### src/rtl/ifetch_pkg.sv
// Shared definitions for the instruction-fetch controller: line geometry and
// the controller state encoding.
package ifetch_pkg;

  localparam int LINE_W         = 128;
  localparam int WORDS_PER_LINE = 4;
  localparam int LINE_BYTES     = 16;
  localparam int PTR_W          = $clog2(WORDS_PER_LINE);

  typedef enum logic [1:0] {
    S_REQ   = 2'd0,
    S_WAIT  = 2'd1,
    S_DRAIN = 2'd2
  } state_t;

endpackage

### src/rtl/ifetch_line_buf.sv
// One fetched cache line: data, valid bit, line base address and the pointer
// to the next word handed to decode. Invalidate beats load beats advance.
module ifetch_line_buf
  import ifetch_pkg::*;
#(
  parameter int ADDR_W = 32
) (
  input  logic              clk,
  input  logic              reset,
  input  logic              load,
  input  logic              inval,
  input  logic              adv,
  input  logic [LINE_W-1:0] line_in,
  input  logic [ADDR_W-1:0] base_in,
  input  logic [PTR_W-1:0]  ptr_in,
  output logic              valid,
  output logic              last,
  output logic [31:0]       word,
  output logic [ADDR_W-1:0] base,
  output logic [ADDR_W-1:0] pc
);

  logic [WORDS_PER_LINE-1:0][31:0] line;
  logic [PTR_W-1:0]                ptr;

  // line register, valid bit and word pointer
  always_ff @(posedge clk or negedge reset) begin
    if (!reset) begin
      line  <= '0;
      base  <= '0;
      ptr   <= '0;
      valid <= 1'b0;
    end else if (inval) begin
      valid <= 1'b0;
    end else if (load) begin
      line  <= line_in;
      base  <= base_in;
      ptr   <= ptr_in;
      valid <= 1'b1;
    end else if (adv) begin
      ptr <= ptr + 1'b1;
    end
  end

  assign word = line[ptr];
  assign last = (ptr == PTR_W'(WORDS_PER_LINE - 1));
  assign pc   = base + {{(ADDR_W-PTR_W-2){1'b0}}, ptr, 2'b00};

endmodule

### src/rtl/ifetch_ctrl.sv
// Instruction-fetch controller: requests 128-bit lines from the i-cache,
// buffers them and streams 32-bit words to decode over valid/ready.
// Redirects flush buffered and in-flight lines.
// Build option IFETCH_PREFETCH_EN: second line buffer, next line is
// prefetched while the current one drains so sequential fetch has no bubble.
module ifetch_ctrl
  import ifetch_pkg::*;
#(
  parameter int                ADDR_W   = 32,
  parameter logic [ADDR_W-1:0] RESET_PC = '0
) (
  input  logic              clk,
  input  logic              reset,
  output logic [ADDR_W-1:0] Pc_in,
  output logic              Rd_en,
  input  logic [LINE_W-1:0] Dout,
  input  logic              Dout_valid,
  input  logic              redir_valid,
  input  logic [ADDR_W-1:0] redir_pc,
  output logic              instr_valid,
  input  logic              instr_ready,
  output logic [31:0]       instr_out,
  output logic [ADDR_W-1:0] instr_pc
);

`ifdef IFETCH_PREFETCH_EN
  localparam int NBUF = 2;
`else
  localparam int NBUF = 1;
`endif

  localparam logic [ADDR_W-1:0] LINE_MASK = ~ADDR_W'(LINE_BYTES - 1);
  localparam logic [ADDR_W-1:0] LINE_STEP = ADDR_W'(LINE_BYTES);

  state_t           state;
  logic [PTR_W-1:0] fetch_wd;   // word offset of fetch_pc; line part lives in Pc_in
  logic             cur;        // buffer currently feeding decode
  logic             accept;

  logic [NBUF-1:0]             buf_load, buf_inval, buf_adv, buf_valid, buf_last;
  logic [NBUF-1:0][31:0]       buf_word;
  logic [NBUF-1:0][ADDR_W-1:0] buf_base, buf_pc;
  logic [PTR_W-1:0]            buf_ptr_in;
  logic [ADDR_W-1:0]           cur_base;
  logic                        cur_last;

  logic unused_bits;
  assign unused_bits = ^{redir_pc[1:0], buf_valid};

  assign accept   = instr_valid && instr_ready;
  assign cur_base = buf_base[cur];
  assign cur_last = buf_last[cur];

  assign instr_out = buf_word[cur];
  assign instr_pc  = buf_pc[cur];

`ifdef IFETCH_PREFETCH_EN
  logic pf_wait;                // prefetch request issued, response due this cycle
  logic pf_fill;
  assign pf_fill = pf_wait && Dout_valid;
`else
  assign cur = 1'b0;
`endif

  for (genvar b = 0; b < NBUF; b++) begin : g_buf
    ifetch_line_buf #(.ADDR_W(ADDR_W)) u_buf (
      .clk     (clk),
      .reset   (reset),
      .load    (buf_load[b]),
      .inval   (buf_inval[b]),
      .adv     (buf_adv[b]),
      .line_in (Dout),
      .base_in (Pc_in),
      .ptr_in  (buf_ptr_in),
      .valid   (buf_valid[b]),
      .last    (buf_last[b]),
      .word    (buf_word[b]),
      .base    (buf_base[b]),
      .pc      (buf_pc[b])
    );
  end

  // buffer strobes: redirect flushes everything and drops any response
  always_comb begin
    buf_load   = '0;
    buf_inval  = '0;
    buf_adv    = '0;
    buf_ptr_in = '0;
    if (redir_valid) begin
      buf_inval = '1;
    end else begin
      if (state == S_WAIT && Dout_valid) begin
        buf_load[cur] = 1'b1;
        buf_ptr_in    = fetch_wd;
      end
      if (accept) begin
        buf_adv[cur]   = 1'b1;
        buf_inval[cur] = cur_last;
      end
`ifdef IFETCH_PREFETCH_EN
      if (pf_fill) buf_load[~cur] = 1'b1;
`endif
    end
  end

  // fetch sequencing FSM with registered cache request and valid outputs
  always_ff @(posedge clk or negedge reset) begin
    if (!reset) begin
      state       <= S_REQ;
      Rd_en       <= 1'b0;
      Pc_in       <= RESET_PC & LINE_MASK;
      fetch_wd    <= RESET_PC[PTR_W+1:2];
      instr_valid <= 1'b0;
`ifdef IFETCH_PREFETCH_EN
      cur         <= 1'b0;
      pf_wait     <= 1'b0;
`endif
    end else if (redir_valid) begin
      state       <= S_REQ;
      Rd_en       <= 1'b1;
      Pc_in       <= redir_pc & LINE_MASK;
      fetch_wd    <= redir_pc[PTR_W+1:2];
      instr_valid <= 1'b0;
`ifdef IFETCH_PREFETCH_EN
      pf_wait     <= 1'b0;
`endif
    end else begin
      case (state)
        // straight out of reset Rd_en is still low: raise it before moving on
        S_REQ: begin
          if (Rd_en) begin
            state <= S_WAIT;
            Rd_en <= 1'b0;
          end else begin
            Rd_en <= 1'b1;
          end
        end
        S_WAIT: begin
          if (Dout_valid) begin
            state       <= S_DRAIN;
            instr_valid <= 1'b1;
          end else begin
            state <= S_REQ;
            Rd_en <= 1'b1;
          end
        end
        S_DRAIN: begin
`ifdef IFETCH_PREFETCH_EN
          if (accept && cur_last) begin
            pf_wait <= 1'b0;
            if (buf_valid[~cur] || pf_fill) begin
              cur <= ~cur;              // next line already in hand: no bubble
            end else if (Rd_en) begin
              state       <= S_WAIT;    // prefetch request is on the bus now
              Rd_en       <= 1'b0;
              fetch_wd    <= '0;
              instr_valid <= 1'b0;
            end else begin
              state       <= S_REQ;
              Rd_en       <= 1'b1;
              Pc_in       <= cur_base + LINE_STEP;
              fetch_wd    <= '0;
              instr_valid <= 1'b0;
            end
          end else if (Rd_en) begin
            Rd_en   <= 1'b0;
            pf_wait <= 1'b1;
          end else if (pf_wait) begin
            pf_wait <= 1'b0;
            Rd_en   <= !Dout_valid;     // missed response: re-issue same line
          end else if (!buf_valid[~cur]) begin
            Rd_en <= 1'b1;
            Pc_in <= cur_base + LINE_STEP;
          end
`else
          if (accept && cur_last) begin
            state       <= S_REQ;
            Rd_en       <= 1'b1;
            Pc_in       <= cur_base + LINE_STEP;
            fetch_wd    <= '0;
            instr_valid <= 1'b0;
          end
`endif
        end
        default: begin
          state       <= S_REQ;
          Rd_en       <= 1'b1;
          instr_valid <= 1'b0;
        end
      endcase
    end
  end

endmodule

### config.mk
export PLATFORM = asap7
export DESIGN_NAME = ifetch_ctrl
export DESIGN_NICKNAME = d
export VERILOG_FILES = /design/src/rtl/ifetch_pkg.sv /design/src/rtl/ifetch_line_buf.sv /design/src/rtl/ifetch_ctrl.sv
export SDC_FILE = /design/constraint.sdc
export NUM_CORES = 1
export LEC_CHECK = 0
export BUFFER_PORTS_ARGS = -buffer_cell BUFx2_ASAP7_75t_R
export CORE_MARGIN = 1
export CORE_UTILIZATION = 50
export CORNER = TC
export CTS_BUF_LIST = BUFx16f_ASAP7_75t_R
export DETAILED_ROUTE_END_ITERATION = 10
export PLACE_DENSITY_LB_ADDON = 0.2
export SYNTH_ARGS = -nofsm -noshare
export SYNTH_HDL_FRONTEND = slang
export SYNTH_SLANG_ARGS = --single-unit
### constraint.sdc
# times in ps, capacitances in fF
create_clock -name clk -period 430 [get_ports clk]
set_input_delay 0 -clock clk [delete_from_list [all_inputs] [get_ports clk]]
set_output_delay 0 -clock clk [all_outputs]
set_load 1 [all_outputs]
Word-level counts from Yosys, hierarchy flattened --
Cells that the tools add are included.
Cells by class: equal/unequal tests 8, $add $sub $neg 3, magnitude comparators 1, bitwise gates (word level) 1, mux-type cells 31, reductions and logical operators 13
Operators by type and width (count):
- 32-bit two-way mux | 4
- 32-bit binary-select mux with 2-bit select | 1
- 32-bit by 4-bit adder with 32-bit output | 1
- 32-bit by 5-bit adder with 32-bit output (second input constant) | 1
- 2-bit two-way mux | 10
- 1-bit two-way mux | 13
- 3-bit inequality test (second input constant) | 4
- 2-bit AND reduction | 5
- 1-bit case mux with 3 select lines | 2
- 2-bit case mux with 3 select lines | 1
- 2-bit nonzero test | 3
- 2-bit equality test (second input constant) | 2
- 1-bit logical AND | 3
- 2-bit by 3-bit less-than comparator with 1-bit output (second input constant) | 1
- 3-bit AND reduction | 1
- 2-bit by 1-bit adder with 2-bit output (second input constant) | 1
- 2-bit by 1-bit equality test with 1-bit output (second input constant) | 1
- 2-bit zero test | 1
- 2-bit inequality test (second input constant) | 1
- 1-bit NOT | 1
Word-level totals: logic and storage cells 68, output and inout bits 98, register bits after elaboration 200

Longest topological paths before layout --
Gate-level depths: netlist of run 1.
depth after elaboration 6, mapped depth 10, gate-level depth less buffers 7

Cells and area by module --
A second synthesis of run 1 with hierarchy kept.
Second synthesis, totals: cells, all modules 1141, area total of the unflattened synthesis 160.526 µm²
Modules (own cells, without submodules):
- ifetch_line_buf | cells each 864, instances 1, area each 123.376 µm², seq. area each 61.790 µm²
- ifetch_ctrl | cells each 277, instances 1, area each 37.150 µm², seq. area each 14.405 µm²

Least setup slack after synthesis of run 1 --
Ideal clock, no wire load.
path kind register to output, start point register g_buf[0].u_buf.ptr[1], end point output instr_pc[29], arrival 400.0 ps, setup slack 30.0 ps, data required time 430.0 ps, stages on the path, launching flop included 10, path buffers 3, path through DFFASRHQNx1 BUFx2 BUFx2 BUFx2 INVx1 FAx1 OR5x1 OR4x2 OR3x1 XOR2x2
On the way: word-level cells in the longest chain between the ends 1
RTL lines:
- start: declaration | line ifetch_line_buf.sv:24 | logic [PTR_W-1:0] ptr;
- start signal: assignment | line ifetch_line_buf.sv:38 | ptr <= ptr_in;
- start signal: assignment | line ifetch_line_buf.sv:41 | ptr <= ptr + 1'b1;
- 32-bit by 4-bit adder with 32-bit output | line ifetch_line_buf.sv:47 | assign pc = base + {{(ADDR_W-PTR_W-2){1'b0}}, ptr, 2'b00};
- end: declaration | line ifetch_ctrl.sv:23 | output logic [ADDR_W-1:0] instr_pc
No other way between the ends.

Worst setup path after layout of run 1 --
start point register g_buf[0].u_buf.base[10], end point output instr_pc[27]
On the way: word-level cells in the longest chain between the ends 1
RTL lines:
- start: declaration | line ifetch_line_buf.sv:19 | output logic [ADDR_W-1:0] base,
- start signal: assignment | line ifetch_line_buf.sv:37 | base <= base_in;
- 32-bit by 4-bit adder with 32-bit output | line ifetch_line_buf.sv:47
No other way between the ends.

==> results_dict.tcl, run 1 <==
set metrics [dict create \
    outcome "complete, no violations" \
    tritoncts "built" \
    fp.dieH_um 19.8 \
    required_ps 430 \
    synth-seq-cells 200 \
    crit_path_end_kind "primary output" \
    drt_pass1_iterations 4 \
    die_w_um 19.8 \
    n_antenna_cell 0 \
    reg2reg_from "g_buf[0].u_buf.ptr[0]" \
    syn2layout_area_growth_pct 41.2 \
    fin_tns_setup_ps 0 \
    synthCells 1141 \
    post-route-period-util_pct 97.6 \
    port_buffers 260 \
    fmax_mhz 2380 \
    clk_latency_ps 62 \
    final_hold_viol_count 0 \
    synth_area_um2 158 \
    grt_usage_pct 12.9 \
    drtAntennaViolNets 0 \
    vdd_ir_drop_max_v 0.00594 \
    critPathKind "flop to primary output" \
    ctsHtreeMaxLevel 4 \
    clock-sinks 200 \
    maxSlewHeadroom_pct 14.8 \
    worstMarginPinSlew_ps 273 \
    skew_ps 6.37 \
    place.gp.congestion 0.559 \
    cp_max_fo 8 \
    die-area_um2 391 \
    min_to "g_buf[0].u_buf.line[122]" \
    whs_ps 3.10 \
    core_um2 311 \
    grt_overflow 0 \
    vias 14400 \
    async_flop_share_pct 100 \
    drtIter0Drc 425 \
    power_w 0.00302 \
    drc 0 \
    synth.distinct_cells 36 \
    synth_warnings 1 \
    ys_seq_area_share_pct 47.9 \
    grt_pass1_vias 13100 \
    fin_nets 2136 \
    cts_buffers 17 \
    crit_arrival_ps 420 \
    slew_violations 0 \
    reg2reg_slack_ps 46 \
    routed_wl_mm 4.25 \
    std_cell_rows 65 \
    avgRoutedWirePerCell_um 2.01 \
    route.m3.wl_mm 2.10 \
    cts.path.max_buffers 2 \
    place.detailed.hpwl_mm 2.63 \
    worstRegToRegCells 7 \
    min_from "Dout[122]" \
    drv_cap 0 \
    clkTransAtPathRegs_ps 15 \
    via_per_inst 6.81 \
    final-setup-viol-count 0 \
    min_path_cells 5 \
    root_buffer "BUFx16f" \
    rsz0062_at_grt "no" \
    fin_crit_ps 420 \
    ys.flop_type "DFFASRHQNx1" \
    cp-start-kind "flop" \
    r2r-end "Pc_in[13]" \
    drive_gt1_share_pct 45.2 \
    routed-wl-m4_um 623 \
    m2Wirelength_mm 1.37 \
    leakage_nw 160 \
    avgSynthCellArea_um2 0.139 \
    hp-class "input pin to flop" \
    grt_max_degree 130 \
    p_per_area_nw_per_um2 13500 \
    grt_pass1_wl_mm 6.48 \
    io_pins 263 \
    initial_core_util_pct 50.9 \
]
-- Yosys cell counts, drive strengths merged (2+ instances only) --
library cell	n	area share (%)
OA21	52	3.4
OA211	44	3.2
AND2	14	0.77
DFFASRHQN	200	48
BUF	97	4.7
INV	118	3.3
AOI21	4	0.29
OR2	12	0.66
AOI22	3	0.28
AO21	219	12
OA22	4	0.37
NAND3	2	0.20
OR5	6	0.44
NOR3	2	0.20
AND3	75	4.1
XOR2	12	1.2
OR3	22	1.2
NAND2	83	4.6
AO221	6	0.55
OR4	15	1.0
OAI21	15	1.1
OA222	4	0.44
NOR2	115	6.4
AND4	3	0.19
XNOR2	6	0.61
-- cells in the final DEF (no fill, tap or decap), types with 14 or more instances in the layout --
cell type,n
AND2x2,14
AND3x1,75
AO21x1,219
BUFx16f,17
BUFx2,674
BUFx3,26
DFFASRHQNx1,200
INVx1,118
NAND2x1,83
NOR2x1,115
OA211x2,44
OA21x2,52
OAI21x1,15
OR3x1,22
TIEHIx1,200
-- timing repair --
action,CTS,global route
pin swaps,1,0
cloned,0,0
hold endpoints to repair,235,43
hold buffers,341,75
setup buffers,2,1
setup endpoints to repair,4,3
-- registers in the layout (all words and copies together) (netlist names) --
name and count:
Pc_in 32, g_buf.u_buf.line 128, instr_valid 1, g_buf.u_buf.ptr 2, fetch_wd 2, Rd_en 1
state 2, g_buf.u_buf.base 32
-- worst max-delay path, stage by stage, from the launching register on --
cell         delay (ps)
DFFASRHQNx1          83
OR4x2                68
OR4x1                48
OR5x2                74
OR3x1                39
AND2x2               24
BUFx2                19
-- routing by layer --
layer / global-route usage [%] / vias to the layer above / part of all wire, %
M6: 0 / 0 / 0
M3: 26.5 / 1266 / 49
M2: 28.9 / 7682 / 32
M7: 0.101 / - / 0
M1: - / 5271 / -
M5: 3.31 / 0 / 3.7
M4: 4.39 / 169 / 15
-- cells by family (layout without fill, tap and decap cells) --
group           count (synthesis)  after routing  share of synthesized area, %
xor+xnor                       18             18                          1.83
buf+inv                       215            858                          7.95
other cells                     1            200                        0.0277
compound gates                356            356                          22.3
simple gates                  350            350                          19.9
fa+ha+maj                       1              1                         0.129
flops                         200            200                          47.9
-- final cells by class --
class                   instances  area [um2]
clock inverters                15        1.91
well taps                     130        3.79
inverters                     118        5.16
multi-input cells             725        69.8
flip-flops and latches        200        75.8
repair buffers                708        52.6
tie cells                     200        8.75
fillers                      1515        87.6
clock buffers                  17        5.45
-- power breakdown --
part	switching, W	leakage [nW]	internal (W)
combinational	0.000650	114	0.000799
clock	0.000243	10.5	0.000291
sequential	0.000186	34.9	0.000853
total	0.00108	160	0.00194
-- per-stage QoR --
step	util [%]	cell area (um2)	setup slack, ps	instances
after CTS	70.0	218	1.01	2037
after floorplan	-	167	30.0	1340
final	71.8	223	10.4	2113
after global placement	59.6	185	61.0	1662
after global routing	71.8	223	1.81	2113
after detailed placement	59.6	185	59.0	1662
-- how the worst max path moves through the flow --
stage	from	to	slack [ps]
3_5_place_dp	g_buf[0].u_buf.base[2]	instr_pc[29]	59
3_3_place_gp	g_buf[0].u_buf.base[2]	instr_pc[29]	61
4_1_cts	g_buf[0].u_buf.base[10]	instr_pc[27]	1
6_report	g_buf[0].u_buf.base[10]	instr_pc[27]	10
5_1_grt	g_buf[0].u_buf.base[10]	instr_pc[27]	2
2_1_floorplan	g_buf[0].u_buf.ptr[1]	instr_pc[29]	30
No activity file was read; power rests on OpenSTA's default activity.
==> run 2, diff against run 1 <==
Settings changed: CELL_PAD_IN_SITES_DETAIL_PLACEMENT set to 1, CELL_PAD_IN_SITES_GLOBAL_PLACEMENT set to 1, CORE_UTILIZATION 50 to 44, GPL_TIMING_DRIVEN set to 0, SETUP_SLACK_MARGIN set to 40.0.
==> run 2 against run 1 <==
Net effect:
- utilization is 4.5 points lower
- register-to-register slack worse by 26 ps
- non-clock buffer count is 123 higher
- combinational power is 22% higher
- sequential share of layout area is 2.0 points lower
- hold slack worse by 2.2 ps
- clock power hardly changed
- the run now ends with negative setup slack unresolved
- critical path type unchanged
- critical endpoint is now instr_pc[21]
- first-iteration DRC count is 16% lower
- final cell count is 6.2% higher
==> results_dict.tcl, run 2 (same netlist as run 1, synthesis figures left out) <==
set metrics [dict create \
    outcome "complete, but fails checks" \
    violations "negative setup slack" \
    n_antenna_cell 0 \
    required_ps 430 \
    multi_input_area_um2 70.3 \
    drt_pass1_iterations 4 \
    cts.path.max_buffers 2 \
    cp_max_fo 3 \
    crit_arrival_ps 436 \
    drive_gt1_share_pct 48.5 \
    critPathKind "flop to primary output" \
    p_seq_share_pct 30.7 \
    cts_buffers 17 \
    place.detailed.hpwl_mm 3.49 \
    port_buffers 260 \
    std_cell_rows 69 \
    final_hold_viol_count 0 \
    crit_buf_inv 6 \
    critPathSlowestCell "OR4x2" \
    reg2reg_slack_ps 20 \
    fp.dieH_um 21.0 \
    reg_top3 "g_buf.u_buf.line (128), Pc_in (32), g_buf.u_buf.base (32)" \
    slowest_delay_ps 58 \
    place.gp.congestion 0.585 \
    worstMarginPinSlew_ps 181 \
    skew_ps 8.62 \
    via_per_inst 7.26 \
    top_layer_used "M7" \
    routed-wl-m4_um 718 \
    fmax_mhz 2290 \
    avgRoutedWirePerCell_um 2.80 \
    p_sw_w 0.00123 \
    setup_ws_ps -6.07 \
    mostFrequentLayoutCell "BUFx2" \
    final_cell_mix "BUFx2 (723), AO21x1 (219), DFFASRHQNx1 (200), TIEHIx1 (200), INVx1 (118)" \
    p_comb_share_pct 53.3 \
    swShare_pct 36.9 \
    power_w 0.00332 \
    whs_ps 0.910 \
    io_pins 263 \
    fillers 2876 \
    drc 0 \
    grt_overflow 0 \
    p_int_w 0.00209 \
    vdd_ir_drop_max_v 0.00615 \
    grt_pass1_wl_mm 8.60 \
    clock-sinks 200 \
    die_w_um 21.0 \
    root_buffer "BUFx16f" \
    maxSlewHeadroom_pct 43.3 \
    clkTransAtPathRegs_ps 14 \
    routed_wl_mm 6.28 \
    syn2layout_area_growth_pct 49.8 \
    final-seq-area_um2 75.8 \
    grt_pass1_vias 15100 \
    clk_latency_ps 67 \
    fin_crit_ps 436 \
    ctsHtreeMaxLevel 4 \
    vias 16300 \
    fin_nets 2259 \
    largest_reg_flops 128 \
    utilization_pct 67.3 \
    p_clk_share_pct 16.0 \
    route.m3.wl_mm 3.38 \
    p_per_area_nw_per_um2 14000 \
    crit_path_end_kind "primary output" \
    largest-register "g_buf.u_buf.line" \
    slew_violations 0 \
    initial_core_util_pct 44.9 \
    m2Wirelength_mm 1.86 \
    final-setup-viol-count 4 \
    drv_cap 0 \
    post-route-period-util_pct 101 \
    leakage_nw 183 \
    grt_usage_pct 15.9 \
    drtIter0Drc 356 \
    cp-start-kind "flop" \
    die-area_um2 439 \
    crit_chain "BUFx3, BUFx6f, BUFx12f, INVx4, FAx1, OR5x1, OR4x2, BUFx6f, OR3x1, OA21x2, BUFx3" \
    rsz0062_at_grt "yes" \
    cp_top_family "simple AND/OR/NAND/NOR gates" \
    drtAntennaViolNets 0 \
    grt_max_degree 80 \
    core_um2 352 \
    tritoncts "built" \
    hp-class "input pin to flop" \
]
## run 2: power groups by stage
stage                     Sequential, W  Combinational, W  Clock, W
after floorplan                 0.00100           0.00103         0
after global placement          0.00103           0.00135         0
after detailed placement        0.00103           0.00136         0
after CTS                       0.00101           0.00159  0.000528
after global routing            0.00103           0.00182  0.000546
final                           0.00102           0.00177  0.000533
## run 2: cell type report
type / count / share of cell area, %
Inverter: 118 / 2.20
Timing Repair Buffer: 734 / 24.1
Tap cell: 138 / 1.70
Multi-Input combinational cell: 725 / 29.7
Clock inverter: 15 / 0.634
Clock buffer: 17 / 2.30
Buffer: 97 / 3.69
Tie cell: 200 / 3.69
Sequential cell: 200 / 32.0
## run 2: final timing paths
kind                                              start                     end  cells past startpoint
worst max-delay path              g_buf[0].u_buf.ptr[1]            instr_pc[21]                     11
worst min-delay path                         Dout_valid                state[1]                      4
worst max register to register  g_buf[0].u_buf.base[14]               Pc_in[27]                     11
worst min register to register                    Rd_en                   Rd_en                      1
max in group asynchronous                         reset  g_buf[0].u_buf.line[9]                      7
min in group asynchronous                         reset               Pc_in[27]                      6
## run 2: worst register-to-register path: stages, from the launching register on
cell and delay, ps:
DFFASRHQNx1 62, BUFx3 34, OR4x1 47, OR4x1 44, BUFx6f 21, OR5x1 51, BUFx6f 22, BUFx6f 18
BUFx6f 18, BUFx6f 17, OR2x2 23, AO222x2 43
## run 2: per-stage QoR
| step | instances | area [um2] | worst slack [ps] | TNS (ps) |
|---|---|---|---|---|
| after detailed placement | 1740 | 191 | -42.7 | -182 |
| after CTS | 2168 | 229 | -5.49 | -17.9 |
| final | 2244 | 237 | -6.07 | -19.0 |
| after global routing | 2244 | 237 | -21.4 | -141 |
| after floorplan | 1340 | 167 | 42.0 | 0 |
| after global placement | 1738 | 190 | -41.4 | -172 |
## run 2: repair_timing
item,4_1_cts,5_1_grt
hold endpoints to repair,222,42
setup buffers,33,24
pin swaps,24,21
hold buffers,362,51
cloned,1,1
endpoints found under the setup margin,28,82
## run 2: layer usage
| metal | vias up | global-route usage [%] |
|---|---|---|
| M1 | 5516 | - |
| M2 | 8913 | 31.4 |
| M3 | 1560 | 36.8 |
| M4 | 302 | 4.02 |
| M5 | 2 | 4.91 |
| M6 | 2 | 0 |
| M7 | - | 0 |
==> run 3, diff against run 2 <==
Settings changed: ABC_AREA set to 1.
==> run 3 against run 2 <==
Net effect:
- the run ends with negative hold slack unresolved
- largest cell class unchanged
- count of clock-buffer cells in the layout unchanged
- critical path depth down 4
- global-route usage down 1.4 points
==> results_dict.tcl, run 3 <==
set metrics [dict create \
    reg_top3 "g_buf.u_buf.line (128), Pc_in (32), g_buf.u_buf.base (32)" \
    vdd_ir_drop_max_v 0.00570 \
    drt_pass1_iterations 5 \
    syn2layout_area_growth_pct 46.5 \
    maxSlewHeadroom_pct 33.3 \
    final-seq-area_um2 75.8 \
    cp-start-kind "flop" \
    drtAntennaViolNets 0 \
    skew_ps 7.12 \
    synth.distinct_cells 29 \
    final-setup-viol-count 0 \
    mostFrequentLayoutCell "BUFx2" \
    slew_violations 0 \
    final_hold_viol_count 1 \
    io_pins 263 \
    synthDominantAreaCellType "DFFASRHQNx1" \
    p_sw_w 0.00125 \
    post-route-period-util_pct 88.5 \
    p_seq_share_pct 32.9 \
    via_per_inst 6.88 \
    whs_ps -3.19 \
    drive_gt1_share_pct 44.4 \
    cts_buffers 17 \
    critPathKind "flop to primary output" \
    clock-sinks 200 \
    std_cell_rows 70 \
    leakage_nw 165 \
    largest-register "g_buf.u_buf.line" \
    grt_overflow 0 \
    p_clk_share_pct 16.3 \
    synthCells 1140 \
    yosys-top-cells-count "NOR2x1 (220), AO21x1 (206), DFFASRHQNx1 (200), INVx1 (134), NAND2x1 (60)" \
    p_per_area_nw_per_um2 13900 \
    clkTransAtPathRegs_ps 15 \
    fmax_mhz 2630 \
    utilization_pct 65.5 \
    grt_pass1_wl_mm 8.13 \
    synthTopCellsByArea "DFFASRHQNx1 (47%), NOR2x1 (12%), AO21x1 (11%), OAI21x1 (3.7%), INVx1 (3.6%)" \
    ys.flop_type "DFFASRHQNx1" \
    yosysMostFrequentCell "NOR2x1" \
    swShare_pct 38.0 \
    routed-wl-m4_um 676 \
    ctsHtreeMaxLevel 4 \
    core_um2 360 \
    largest_reg_flops 128 \
    avgRoutedWirePerCell_um 2.71 \
    grt_max_degree 81 \
    drv_cap 0 \
    port_buffers 260 \
    place.detailed.hpwl_mm 3.37 \
    vias 15400 \
    synth_area_um2 161 \
    violations "negative hold slack" \
    synth-seq-cells 200 \
    p_int_w 0.00204 \
    cts.path.max_buffers 2 \
    die_w_um 21.1 \
    final_cells 2246 \
    worstMarginPinSlew_ps 214 \
    m2Wirelength_mm 1.90 \
    fillers 2962 \
    outcome "complete, but fails checks" \
    grt_pass1_vias 14300 \
    p_comb_share_pct 50.8 \
    place.gp.congestion 0.576 \
    drtIter0Drc 328 \
    fin_nets 2260 \
    reg2reg_slack_ps 69 \
    dp.cells 1741 \
    yosys.area.top_type_share_pct 47.1 \
    hp-class "input pin to asynchronous set/reset pin" \
    multi_input_area_um2 72.0 \
    root_buffer "BUFx16f" \
    avgSynthCellArea_um2 0.141 \
    die-area_um2 447 \
    n_antenna_cell 0 \
    fin_crit_ps 381 \
    async_flop_share_pct 100 \
    route.m3.wl_mm 3.30 \
    crit_arrival_ps 381 \
    synth_warnings 1 \
    required_ps 430 \
    fp.dieH_um 21.1 \
    routed_wl_mm 6.09 \
    drc 0 \
    final_cell_mix "BUFx2 (773), NOR2x1 (219), AO21x1 (206)" \
    cp_max_fo 10 \
    fin_tns_setup_ps 0 \
    crit_path_end_kind "primary output" \
    rsz0062_at_grt "yes" \
    tritoncts "built" \
    grt_usage_pct 14.5 \
    ys_seq_area_share_pct 47.1 \
    initial_core_util_pct 44.7 \
    clk_latency_ps 63 \
]
==> run 3: changes by cell type after synthesis, sizes merged, moves of 26 or more <==
cell | before | now
AOI21 | 4 | 47
NOR2 | 115 | 227
AND3 | 75 | 3
OAI21 | 15 | 51
OA21 | 52 | 21
OA211 | 44 | 0
AO221 | 6 | 32
==> run 3: layout make-up <==
| cell class | count | area share [%] |
|---|---|---|
| tie cells | 200 | 3.71 |
| well taps | 140 | 1.73 |
| clock inverters | 14 | 0.637 |
| clock buffers | 17 | 2.31 |
| inverters | 136 | 2.56 |
| plain buffers | 83 | 3.23 |
| repair buffers | 736 | 23.2 |
| multi-input cells | 720 | 30.5 |
| flip-flops and latches | 200 | 32.1 |
==> run 3: path summary, 6_finish.rpt <==
path	startpoint	to	depth (start not counted)
max	g_buf[0].u_buf.ptr[0]	instr_out[30]	7
min	reset	Pc_in[13]	5
max reg2reg	g_buf[0].u_buf.ptr[1]	g_buf[0].u_buf.line[12]	9
min reg2reg	Rd_en	Rd_en	1
max in group asynchronous	reset	g_buf[0].u_buf.line[32]	5
min in group clk	redir_pc[21]	Pc_in[21]	6
==> run 3: metrics by stage <==
stage	hold slack [ps]	area [um2]	total power, W	setup WS, ps
after floorplan	-21.2	170	0.00203	96.0
after global placement	24.4	193	0.00237	14.0
after detailed placement	8.23	194	0.00239	12.6
after CTS	-42.6	228	0.00313	40.1
after global routing	4.90	236	0.00337	39.2
final	-3.19	236	0.00329	49.4
==> run 3: logic make-up (layout without fill, tap and decap cells) <==
group	after synthesis	count (layout)	share of synthesized area, %
AO/OA/AOI/OAI	369	369	23.6
buffers and inverters	219	986	8.35
adder cells (fa/ha/maj)	1	1	0.127
other	1	200	0.0272
XOR/XNOR	27	27	2.71
flip-flops	200	200	47.1
AND/OR/NAND/NOR	323	323	18.1
==> run 3: metal layers <==
| metal | track usage, % | part of all wire, % | vias to the layer above |
|---|---|---|---|
| M1 | - | - | 5369 |
| M2 | 30.4 | 31 | 8440 |
| M3 | 32.2 | 54 | 1412 |
| M4 | 3.97 | 11 | 224 |
| M5 | 3.90 | 3.5 | 0 |
| M6 | 0 | 0 | 0 |
| M7 | 0 | 0 | - |
==> run 3: worst max-delay path, cell delays in order (launching register included) <==
cell and delay (ps):
DFFASRHQNx1 67, BUFx6f 27, BUFx3 24, INVx1 42, NOR2x1 41, BUFx2 44
AO221x1 42, BUFx2 24
==> run 3: repair_timing <==
action / 4_1_cts / 5_1_grt
hold buffers: 358 / 105
cloned: 0 / 0
setup buffers: 7 / 4
endpoints found under the setup margin: 23 / 10
pin swaps: 3 / 3
resized for setup: 14 / 3
hold endpoints to repair: 245 / 44
==> run 3: power by group through the flow <==
| stage | Combinational, W | Sequential [W] | Clock [W] |
|---|---|---|---|
| global route | 0.00173 | 0.00109 | 0.000549 |
| CTS | 0.00154 | 0.00106 | 0.000531 |
| detailed placement | 0.00132 | 0.00107 | 0 |
| finish | 0.00167 | 0.00108 | 0.000534 |
| global placement | 0.00130 | 0.00107 | 0 |
| floorplan | 0.000994 | 0.00104 | 0 |
